## src/rtl/dmem_arb_pkg.sv

```systemverilog
// Shared types and constants for the data-memory arbiter.
package dmem_arb_pkg;

  typedef enum logic {
    ST_OPEN  = 1'b0,
    ST_LOCK1 = 1'b1
  } state_t;

  localparam logic PORT_PIPE = 1'b0;
  localparam logic PORT_DMA  = 1'b1;

  localparam int unsigned ADDR_W_DEF = 12;
  localparam int unsigned DATA_W_DEF = 32;

endpackage

```

## src/rtl/dmem_arb_starve_ctr.sv

```systemverilog
// Saturating count of consecutive refused port-1 request cycles.
import dmem_arb_pkg::*;

module dmem_arb_starve_ctr (
  input  logic       clk,
  input  logic       rst,
  input  logic       req,
  input  logic       gnt,
  input  logic [3:0] limit,
  output logic       at_limit
);

  logic [3:0] cnt;

  // Clear when the requester is served or idle, count refusals up to the limit.
  always_ff @(posedge clk or negedge rst) begin
    if (!rst) begin
      cnt <= '0;
    end else if (!req || gnt) begin
      cnt <= '0;
    end else if (cnt < limit) begin
      cnt <= cnt + 4'd1;
    end
  end

  assign at_limit = (cnt == limit);

endmodule

```

## src/rtl/dmem_arbiter.sv

```systemverilog
// Two-port data-memory arbiter: pipeline (port 0) has priority, DMA/debug
// (port 1) gets anti-starvation turns and an atomic lock.
// Optional macro DMEM_ARB_STATS_EN adds conflict and stall counters.
import dmem_arb_pkg::*;

module dmem_arbiter #(
  parameter int unsigned ADDR_W       = ADDR_W_DEF,
  parameter int unsigned DATA_W       = DATA_W_DEF,
  parameter int unsigned STARVE_LIMIT = 4
) (
  input  logic              clk,
  input  logic              rst,
  input  logic              p0_req,
  input  logic              p0_we,
  input  logic [1:0]        p0_store_type,
  input  logic [2:0]        p0_load_type,
  input  logic [ADDR_W-1:0] p0_addr,
  input  logic [DATA_W-1:0] p0_wdata,
  output logic              p0_gnt,
  output logic              p0_rvalid,
  output logic [DATA_W-1:0] p0_rdata,
  input  logic              p1_req,
  input  logic              p1_we,
  input  logic [1:0]        p1_store_type,
  input  logic [2:0]        p1_load_type,
  input  logic [ADDR_W-1:0] p1_addr,
  input  logic [DATA_W-1:0] p1_wdata,
  input  logic              p1_lock,
  output logic              p1_gnt,
  output logic              p1_rvalid,
  output logic [DATA_W-1:0] p1_rdata,
  output logic              stall,
  output logic              mem_write,
  output logic [1:0]        mem_store_type,
  output logic [2:0]        mem_load_type,
  output logic [ADDR_W-1:0] mem_addr,
  output logic [DATA_W-1:0] mem_wdata,
  input  logic [DATA_W-1:0] mem_rdata
`ifdef DMEM_ARB_STATS_EN
  ,
  output logic [15:0]       conflict_cnt,
  output logic [15:0]       p0_stall_cnt
`endif
);

  localparam logic [3:0] LIMIT = 4'(STARVE_LIMIT);

  state_t state_q, state_d;
  logic   at_limit;
  logic   rd_pend;
  logic   rd_port;

  dmem_arb_starve_ctr u_starve (
    .clk      (clk),
    .rst      (rst),
    .req      (p1_req),
    .gnt      (p1_gnt),
    .limit    (LIMIT),
    .at_limit (at_limit)
  );

  // State register.
  always_ff @(posedge clk or negedge rst) begin
    if (!rst) state_q <= ST_OPEN;
    else      state_q <= state_d;
  end

  // Lock is taken and released only on port-1 grants.
  always_comb begin
    state_d = state_q;
    case (state_q)
      ST_OPEN:  if (p1_gnt && p1_lock)  state_d = ST_LOCK1;
      ST_LOCK1: if (p1_gnt && !p1_lock) state_d = ST_OPEN;
      default:  state_d = ST_OPEN;
    endcase
  end

  // Grant decode; reset gates grants so all downstream outputs go quiet.
  always_comb begin
    p0_gnt = 1'b0;
    p1_gnt = 1'b0;
    if (rst) begin
      case (state_q)
        ST_OPEN: begin
          if (p0_req && !(at_limit && p1_req)) p0_gnt = 1'b1;
          else if (p1_req)                     p1_gnt = 1'b1;
        end
        ST_LOCK1: p1_gnt = p1_req;
        default: ;
      endcase
    end
  end

  assign stall = rst & p0_req & ~p0_gnt;

  // Route the winner's fields to memory; all zero when nobody is granted.
  always_comb begin
    mem_write      = 1'b0;
    mem_store_type = '0;
    mem_load_type  = '0;
    mem_addr       = '0;
    mem_wdata      = '0;
    if (p0_gnt) begin
      mem_write      = p0_we;
      mem_store_type = p0_store_type;
      mem_load_type  = p0_load_type;
      mem_addr       = p0_addr;
      mem_wdata      = p0_wdata;
    end else if (p1_gnt) begin
      mem_write      = p1_we;
      mem_store_type = p1_store_type;
      mem_load_type  = p1_load_type;
      mem_addr       = p1_addr;
      mem_wdata      = p1_wdata;
    end
  end

  // Remember which port issued a load so next-cycle data goes back to it.
  always_ff @(posedge clk or negedge rst) begin
    if (!rst) begin
      rd_pend <= 1'b0;
      rd_port <= PORT_PIPE;
    end else begin
      rd_pend <= (p0_gnt & ~p0_we) | (p1_gnt & ~p1_we);
      rd_port <= p1_gnt ? PORT_DMA : PORT_PIPE;
    end
  end

  // Response steering; the non-owning port sees zero data.
  always_comb begin
    p0_rvalid = rd_pend & (rd_port == PORT_PIPE);
    p1_rvalid = rd_pend & (rd_port == PORT_DMA);
    p0_rdata  = p0_rvalid ? mem_rdata : '0;
    p1_rdata  = p1_rvalid ? mem_rdata : '0;
  end

`ifdef DMEM_ARB_STATS_EN
  // Saturating conflict and stall statistics.
  always_ff @(posedge clk or negedge rst) begin
    if (!rst) begin
      conflict_cnt <= '0;
      p0_stall_cnt <= '0;
    end else begin
      if (p0_req && p1_req && conflict_cnt != '1) conflict_cnt <= conflict_cnt + 16'd1;
      if (stall && p0_stall_cnt != '1)            p0_stall_cnt <= p0_stall_cnt + 16'd1;
    end
  end
`endif

endmodule

```

## config.mk

```make
export PLATFORM = asap7
export DESIGN_NAME = dmem_arbiter
export DESIGN_NICKNAME = d
export VERILOG_FILES = /design/src/rtl/dmem_arb_pkg.sv /design/src/rtl/dmem_arb_starve_ctr.sv /design/src/rtl/dmem_arbiter.sv
export SDC_FILE = /design/constraint.sdc
export NUM_CORES = 1
export LEC_CHECK = 0
export BUFFER_PORTS_ARGS = -buffer_cell BUFx2_ASAP7_75t_R
export CAP_MARGIN = 10
export CORE_AREA = 1.2 1.2 11.4 11.6
export CORNER = BC
export CTS_BUF_LIST = BUFx4_ASAP7_75t_R
export CTS_CLUSTER_DIAMETER = 25
export DETAILED_ROUTE_END_ITERATION = 12
export DIE_AREA = 0 0 12.6 12.8
export GPL_TIMING_DRIVEN = 0
export PLACE_DENSITY = 0.7
export SYNTH_ARGS = -nofsm -noshare
export SYNTH_HDL_FRONTEND = slang
export SYNTH_SLANG_ARGS = --single-unit
```

## constraint.sdc

```tcl
# times in ps, capacitances in fF
create_clock -name clk -period 250 [get_ports clk]
set_input_delay 50 -clock clk [delete_from_list [all_inputs] [get_ports clk]]
set_output_delay 50 -clock clk [all_outputs]
set_load 5 [all_outputs]
```

==> flow_metrics.tcl, run 1 <==
set metrics [dict create \
    synth_top_area_share_pct 24.7 \
    slew_viol_final 0 \
    ir_drop_mv 1.72 \
    routabilityCongestion 0.585 \
    top_layer_used "M5" \
    cts_buffers 3 \
    fin_area_um2 56.2 \
    finalWorstSetupSlack_ps -7.28 \
    power.density_nw_per_um2 7190 \
    slew_headroom_pct 87.9 \
    track_usage_pct 9.87 \
    drive_gt1_share_pct 87.2 \
    die_h_um 12.8 \
    finalCritPeriodShare_pct 103 \
    area_delta_synth_final_pct 87.0 \
    setup_viol 48 \
    yosysWarnings 1 \
    worstPathArrival_ps 207 \
    clock_sinks 7 \
    violations "negative setup slack" \
    max_freq_mhz 3890 \
    path_clk_slew_ps 9 \
    grt_max_degree 11 \
    ios 256 \
    dieWidth_um 12.6 \
    worst-setup-path-type "reg2out" \
    route.m3.wl_um 599 \
    endpoint_kind "output port" \
    dieArea_um2 161 \
    detailed_place_hpwl_mm 1.16 \
    row_count 37 \
    io_buffers 255 \
    hp-class "in2async" \
    num_vias 4057 \
    final_nets 707 \
    cts_tree "built" \
    cp-start-kind "flop" \
    grt_setup_unrepaired "true" \
    drc 0 \
    synth_area_leaders "AND2x2 (25%), OA211x2 (22%), AO21x2 (14%)" \
    antenna_left 0 \
    place_ws_ps -15.7 \
    required_ps 200 \
    antenna_cells 0 \
    avgSynthCellArea_um2 0.103 \
    drt_first_pass_iters 3 \
    clk_latency_ps 34 \
    timing_hold_violations_final 0 \
    wl_m4_um 192 \
    grt_pass1_vias 4035 \
    core_area_um2 101 \
    synthCells 291 \
    via_per_inst 6.31 \
    drt_wl_total_mm 1.39 \
    start_util_pct 29.7 \
    cts.htree.levels 1 \
    worst_slew_pin_slew_ps 38.7 \
    max-cap-violations 0 \
    wl_m2_um 467 \
    wl_per_cell_um 2.17 \
    ys_types 21 \
    status "complete, but fails checks" \
    grt_pass1_wl_mm 2.11 \
    synth-seq-area-share_pct 8.82 \
    dpl_cell_area_um2 51.1 \
    p_leak_nw 43.7 \
    grt_overflow_total 0 \
    synth-seq-cells 7 \
    synth.largest_area_cell "AND2x2" \
    clock_skew_ps 0.963 \
    drt_iter0_markers 92 \
    clockBufferDepth 2 \
    netlist_area_um2 30.1 \
    path_max_fanout 5 \
    period_needed_ps 257 \
    cts-root-buf "BUFx4" \
]
==> metrics by stage <==
stage	cells	setup TNS [ps]	utilization, %	power, W	hold slack (ps)
CTS	642	-269	54.7	0.000401	12.9
finish	643	-229	55.5	0.000405	13.3
global placement	626	-598	50.4	0.000308	55.2
global route	643	-596	55.5	0.000419	12.7
floorplan	297	0	-	0.000209	33.1
detailed placement	626	-658	50.4	0.000310	55.1
==> report_power, final <==
group | total (W) | switching (W) | internal, W
Sequential | 0.0000321 | 0.00000243 | 0.0000297
Combinational | 0.000318 | 0.000147 | 0.000171
Clock | 0.0000543 | 0.0000165 | 0.0000378
==> metal layers <==
metal	vias up	global-route usage (%)
M7	-	0
M6	0	0
M5	0	4.88
M4	123	4.76
M3	344	18.7
M2	2005	20.1
M1	1585	-
==> cells in the mapped netlist (all sizes together) <==
| library cell | count |
|---|---|
| AND2 | 85 |
| OA211 | 56 |
| AO21 | 51 |
| BUF | 37 |
| AND3 | 32 |
| DFFASRHQN | 7 |
| INV | 7 |
| NOR2 | 4 |
| NAND2 | 3 |
| OA21 | 2 |
| OR3 | 2 |
| AND4 | 1 |
| AND5 | 1 |
| OAI21 | 1 |
| TIEHI | 1 |
| XOR2 | 1 |
==> area by class of cell <==
cell class / instances / area (um^2)
multi-input combinational: 240 / 23.8
inverter: 7 / 0.321
tap: 74 / 2.16
fill: 589 / 45.2
clock buffer: 4 / 0.408
buffer: 37 / 3.78
timing repair buffer: 267 / 22.9
tie: 7 / 0.306
sequential: 7 / 2.65
==> final timing paths <==
check	start	to	slack (ps)	cells past startpoint
max in group asynchronous	rst	state_q	227	1
worst max register to register	u_starve.cnt[2]	rd_pend	86	6
worst min register to register	state_q	state_q	65	2
worst max-delay path	u_starve.cnt[2]	mem_wdata[31]	-7	7
worst min-delay path	rst	u_starve.cnt[0]	13	1
min in group clk	p0_we	rd_pend	36	3
==> flip-flops by register name, summed over array words and instances, names as in the netlist <==
name / flops
u_starve.cnt: 4
rd_pend: 1
rd_port: 1
state_q: 1
==> timing repair <==
| action | in CTS | in global routing |
|---|---|---|
| pin swaps | 29 | 14 |
| endpoints found under the setup margin | 53 | 50 |
| hold buffers | 0 | 0 |
| gates cloned | 7 | 0 |
| hold endpoints to repair | 0 | 0 |
| resized for setup | 119 | 27 |
| setup buffers | 5 | 2 |
==> cell families (layout without fill, tap and decap cells) <==
logic type | Yosys count | after routing | share of synthesized area [%]
buffers and inverters | 44 | 315 | 12.8
AND/OR/NAND/NOR | 128 | 129 | 38.1
AO/OA/AOI/OAI | 110 | 110 | 39.6
XOR/XNOR | 1 | 1 | 0.533
flip-flops | 7 | 7 | 8.82
other | 1 | 7 | 0.145
==> layout by cell type, fill, tap and decap left out <==
cell	Yosys	final
AND5x2	1	1
AND3x1	32	32
NOR2x2	1	1
NAND2x2	0	1
XOR2x2	1	1
AO21x2	40	40
AND4x1	1	1
AND5x1	0	1
INVx1	6	6
BUFx12f	4	4
TIEHIx1	1	7
DFFASRHQNx1	7	7
NAND2x1	3	2
OAI21x1	1	1
AND2x4	0	1
OA211x2	56	56
OR3x1	2	2
BUFx4	0	4
BUFx6f	1	49
AND2x2	85	84
BUFx2	32	241
NOR2x1	3	3
BUFx3	0	10
AO21x1	11	11
OA21x2	2	2
INVx2	1	1
==> worst max-delay path, stage by stage, from the launching register on <==
cell	delay, ps
DFFASRHQNx1	45
INVx2	13
AND5x2	30
NOR2x2	14
BUFx6f	20
BUFx6f	16
AO21x2	18
BUFx6f	14
No activity file was read; power rests on OpenSTA's default activity.
==> run 2, diff against run 1 <==
--- a/config.mk
+++ b/config.mk
@@ -5,7 +5,6 @@
 export SDC_FILE = /design/constraint.sdc
 export NUM_CORES = 1
 export LEC_CHECK = 0
-export BUFFER_PORTS_ARGS = -buffer_cell BUFx2_ASAP7_75t_R
 export CAP_MARGIN = 10
 export CORE_AREA = 1.2 1.2 11.4 11.6
 export CORNER = BC
@@ -13,8 +12,9 @@
 export CTS_CLUSTER_DIAMETER = 25
 export DETAILED_ROUTE_END_ITERATION = 12
 export DIE_AREA = 0 0 12.6 12.8
+export DONT_BUFFER_PORTS = 1
 export GPL_TIMING_DRIVEN = 0
-export PLACE_DENSITY = 0.7
+export PLACE_DENSITY = 0.47
 export SYNTH_ARGS = -nofsm -noshare
 export SYNTH_HDL_FRONTEND = slang
 export SYNTH_SLANG_ARGS = --single-unit
==> flow_metrics.tcl, run 2 (synthesis gave the netlist of run 1 again) <==
set metrics [dict create \
    core_area_um2 101 \
    route.m3.wl_um 477 \
    path_clk_slew_ps 10 \
    path_max_fanout 10 \
    p_leak_nw 26.7 \
    grt_pass1_vias 2938 \
    grt_overflow_total 0 \
    hp-class "in2async" \
    fin_area_um2 34.9 \
    required_ps 200 \
    cts.htree.levels 1 \
    track_usage_pct 7.86 \
    dieArea_um2 161 \
    ios 256 \
    top_layer_used "M5" \
    setup_tns_ps 0 \
    via_per_inst 7.71 \
    area_delta_synth_final_pct 15.9 \
    setup_viol 0 \
    routabilityCongestion 0.576 \
    crit_chain "AND5x2, BUFx3, BUFx4f, OA211x2, AO21x2" \
    drive_gt1_share_pct 78.0 \
    worstPathArrival_ps 198 \
    timing_hold_violations_final 0 \
    multi_input_area_um2 23.9 \
    antenna_left 0 \
    cp-start-kind "flop" \
    slew_viol_final 0 \
    dpl_cell_area_um2 32.5 \
    reg2regPathDepth 6 \
    io_buffers 0 \
    max-cap-violations 0 \
    p_sw_w 0.000136 \
    cts-root-buf "BUFx4" \
    fillers 519 \
    clk_latency_ps 34 \
    wl_m2_um 368 \
    start_util_pct 29.7 \
    largest_reg_flops 4 \
    wl_per_cell_um 2.97 \
    layout_commonest_cell "AND2x2" \
    worst_slew_pin_slew_ps 39.9 \
    ir_drop_mv 1.85 \
    cts_tree "built" \
    antenna_cells 0 \
    pwr-share-comb_pct 69.9 \
    clock_sinks 7 \
    power.density_nw_per_um2 8230 \
    rrSetupSlack_ps 81 \
    cts_buffers 3 \
    cpMaxStageDelayCell "DFFASRHQNx1" \
    drt_iter0_markers 49 \
    clockBufferDepth 2 \
    cp_num_buf_inv 2 \
    seq_power_share_pct 11.1 \
    worst-setup-path-type "reg2out" \
    dieWidth_um 12.6 \
    period_needed_ps 248 \
    slew_headroom_pct 87.5 \
    grt_pass1_wl_mm 1.65 \
    finalCritPeriodShare_pct 99.3 \
    r2r-end "rd_pend" \
    clock_skew_ps 0.988 \
    layout_common_cells "AND2x2 (85), OA211x2 (56), AO21x2 (42), AND3x1 (32), BUFx2 (31)" \
    status "completed" \
    detailed_place_hpwl_um 961 \
    cp_top_family "flip-flops" \
    final_nets 456 \
    num_vias 3024 \
    drt_wl_total_mm 1.16 \
    drc 0 \
    max_stage_delay_ps 50 \
    row_count 37 \
    die_h_um 12.8 \
    worstReg2RegStart "u_starve.cnt[2]" \
    power.share.clock_pct 19.0 \
    grt_max_degree 11 \
    endpoint_kind "output port" \
    wl_m4_um 172 \
    max_freq_mhz 4030 \
    register_area_um2 2.65 \
    p_int_w 0.000151 \
    sw_frac_of_total_pct 47.4 \
    grt_setup_unrepaired "true" \
    top_register "u_starve.cnt" \
    drt_first_pass_iters 3 \
]
[run 2: how the worst max path moves through the flow]
stage | slack, ps | to | cells past startpoint | startpoint
after floorplan | 34 | mem_addr[10] | 5 | rst
after global placement | 19 | mem_addr[8] | 5 | rst
after detailed placement | 18 | mem_addr[8] | 5 | rst
after CTS | 1 | mem_wdata[20] | 6 | u_starve.cnt[2]
after global routing | -2 | mem_wdata[20] | 6 | u_starve.cnt[2]
final | 2 | mem_wdata[20] | 5 | u_starve.cnt[3]
[run 2: per-stage QoR]
stage	hold slack, ps	setup slack (ps)	total power (W)	cells	util, %
after floorplan	33.1	34.3	0.000209	297	-
after detailed placement	33.3	17.6	0.000223	371	32.0
after CTS	12.0	0.957	0.000284	386	33.5
final	11.4	1.84	0.000287	392	34.4
after global routing	11.7	-2.41	0.000296	392	34.4
after global placement	33.3	18.5	0.000222	371	32.0
[run 2: final cells by class]
cell class / instances / area share [%]
Buffer: 37 / 10.4
Clock buffer: 4 / 1.17
Inverter: 7 / 0.920
Multi-Input combinational cell: 240 / 68.6
Sequential cell: 7 / 7.61
Tap cell: 74 / 6.19
Tie cell: 7 / 0.878
Timing Repair Buffer: 16 / 4.26
[run 2: repair_timing]
| action | in CTS | in global routing |
|---|---|---|
| setup buffers | 8 | 3 |
| endpoints found under the hold margin | 7 | 0 |
| hold buffers | 1 | 0 |
| setup endpoints to repair | 51 | 43 |
| cloned | 2 | 3 |
| resized for setup | 5 | 9 |
| pin swaps | 8 | 27 |
[run 2: per-layer routing]
metal | GRT usage, % | up-vias
M1 | - | 1083
M3 | 14.4 | 329
M5 | 5.03 | 0
M7 | 0 | -
M6 | 0 | 0
M2 | 14.9 | 1470
M4 | 4.64 | 142
[run 2: power by group through the flow]
| stage | Sequential [W] | Clock, W | Combinational (W) |
|---|---|---|---|
| final | 0.0000320 | 0.0000545 | 0.000201 |
| after global routing | 0.0000322 | 0.0000558 | 0.000208 |
| after CTS | 0.0000320 | 0.0000542 | 0.000198 |
| after detailed placement | 0.0000329 | 0 | 0.000190 |
| after global placement | 0.0000329 | 0 | 0.000189 |
| after floorplan | 0.0000325 | 0 | 0.000176 |
==> run 3, diff against run 2 <==
--- a/config.mk
+++ b/config.mk
@@ -6,15 +6,15 @@
 export NUM_CORES = 1
 export LEC_CHECK = 0
 export CAP_MARGIN = 10
-export CORE_AREA = 1.2 1.2 11.4 11.6
+export CORE_AREA = 1.2 1.2 10.8 11
 export CORNER = BC
 export CTS_BUF_LIST = BUFx4_ASAP7_75t_R
 export CTS_CLUSTER_DIAMETER = 25
 export DETAILED_ROUTE_END_ITERATION = 12
-export DIE_AREA = 0 0 12.6 12.8
+export DIE_AREA = 0 0 12 12.2
 export DONT_BUFFER_PORTS = 1
 export GPL_TIMING_DRIVEN = 0
-export PLACE_DENSITY = 0.47
+export PLACE_DENSITY = 0.53
 export SYNTH_ARGS = -nofsm -noshare
 export SYNTH_HDL_FRONTEND = slang
 export SYNTH_SLANG_ARGS = --single-unit
==> constraint.sdc (replaced) <==
# times in ps, capacitances in fF
create_clock -name clk -period 220 [get_ports clk]
set_input_delay 44 -clock clk [delete_from_list [all_inputs] [get_ports clk]]
set_output_delay 44 -clock clk [all_outputs]
set_load 5 [all_outputs]
==> flow_metrics.tcl, run 3 (synthesis gave the netlist of run 1 again) <==
set metrics [dict create \
    layout_commonest_cell "AND2x2" \
    cts-root-buf "BUFx4" \
    layout_common_cells "AND2x2 (85), OA211x2 (56), AO21x2 (51), AND3x1 (32), BUFx2 (27)" \
    max_stage_delay_ps 49 \
    power.density_nw_per_um2 9380 \
    antenna_left 0 \
    clock_skew_ps 0.960 \
    timing_hold_violations_final 0 \
    grt_pass1_wl_mm 1.63 \
    fin_area_um2 35.2 \
    reg2regPathDepth 7 \
    critPathMostFrequentCell "BUFx6f" \
    path_max_fanout 10 \
    routabilityCongestion 0.533 \
    worstPathArrival_ps 199 \
    row_count 35 \
    crit_chain "AND5x2, BUFx6f, BUFx6f, OA211x2, AO21x2" \
    cts_buffers 3 \
    worstReg2RegStart "u_starve.cnt[2]" \
    cp_top_family "flip-flops" \
    worst-setup-path-type "reg2out" \
    fin_util_pct 39.0 \
    worst_slew_pin_slew_ps 40.9 \
    power_w 0.000330 \
    status "complete, but fails checks" \
    grt_setup_unrepaired "true" \
    drt_first_pass_iters 4 \
    detailed_place_hpwl_um 922 \
    finalCritPeriodShare_pct 110 \
    clockBufferDepth 2 \
    core_area_um2 90.3 \
    finalWorstSetupSlack_ps -23.0 \
    ir_drop_mv 1.79 \
    grt_max_degree 11 \
    slew_viol_final 0 \
    antenna_cells 0 \
    max-cap-violations 0 \
    fin_cells 387 \
    area_delta_synth_final_pct 17.2 \
    path_clk_slew_ps 9 \
    cp-start-kind "flop" \
    die_h_um 12.2 \
    num_vias 3045 \
    dieArea_um2 146 \
    io_buffers 0 \
    grt_overflow_total 0 \
    r2r-end "u_starve.cnt[3]" \
    endpoint_kind "output port" \
    top_register "u_starve.cnt" \
    cp_num_buf_inv 2 \
    clk_latency_ps 34 \
    ios 256 \
    drt_iter0_markers 82 \
    clock_sinks 7 \
    dieWidth_um 12 \
    cts_tree "built" \
    violations "negative setup slack" \
    dpl_cell_area_um2 32.4 \
    drc 0 \
    slew_headroom_pct 87.2 \
    start_util_pct 33.3 \
    largest_reg_flops 4 \
    required_ps 176 \
    grt_pass1_vias 2876 \
    final_nets 455 \
    track_usage_pct 8.50 \
    rrSetupSlack_ps 40 \
    setup_viol 53 \
    wl_per_cell_um 2.94 \
    drt_wl_total_mm 1.14 \
    drive_gt1_share_pct 80.4 \
    cts.htree.levels 1 \
    cpMaxStageDelayCell "DFFASRHQNx1" \
    whs_ps 5.81 \
    p_leak_nw 27.5 \
    max_freq_mhz 4120 \
    placed_cells 367 \
    hp-class "in2async" \
    via_per_inst 7.87 \
    period_needed_ps 243 \
]
==> run 3: cell type report <==
type / instances / area (um^2)
tie: 7 / 0.306
multi-input combinational: 240 / 23.9
clock buffer: 4 / 0.408
timing repair buffer: 16 / 1.82
sequential: 7 / 2.65
buffer: 36 / 3.82
inverter: 7 / 0.321
fill: 481 / 55.1
tap: 70 / 2.04
==> run 3: what timing repair did <==
item	4_1_cts	5_1_grt
hold buffers	1	0
endpoints found under the setup margin	61	53
hold endpoints to repair	7	0
cloned	7	1
resized for setup	30	9
pin swaps	40	6
setup buffers	8	0
==> run 3: how the worst max path moves through the flow <==
stage,from,to,depth (start not counted)
5_1_grt,u_starve.cnt[2],mem_wdata[10],6
4_1_cts,u_starve.cnt[2],mem_wdata[6],6
3_5_place_dp,u_starve.cnt[2],mem_wdata[15],6
6_report,u_starve.cnt[0],mem_wdata[19],5
2_1_floorplan,u_starve.cnt[2],mem_addr[0],6
3_3_place_gp,rst,mem_addr[8],5
==> run 3: per-stage QoR <==
| step | setup WS (ps) | setup TNS, ps |
|---|---|---|
| detailed placement | -3.59 | -110 |
| CTS | -21.9 | -1060 |
| global route | -28.2 | -1366 |
| floorplan | 11.0 | 0 |
| finish | -23.0 | -1060 |
| global placement | -3.66 | -85.8 |
==> run 3: routing by layer <==
metal / up-vias / track usage [%] / wire, um
M1: 1081 / - / -
M2: 1466 / 17.1 / 361
M3: 343 / 14.6 / 443
M4: 155 / 5.56 / 182
M5: 0 / 4.96 / 149
M6: 0 / 0 / 0
M7: - / 0 / 0
==> run 3: report_power, final <==
group	leakage, nW	internal, W	switching, W	total, W
clock	0.304	0.0000430	0.0000178	0.0000607
combinational	26.4	0.0000993	0.000134	0.000233
sequential	0.731	0.0000338	0.00000264	0.0000364
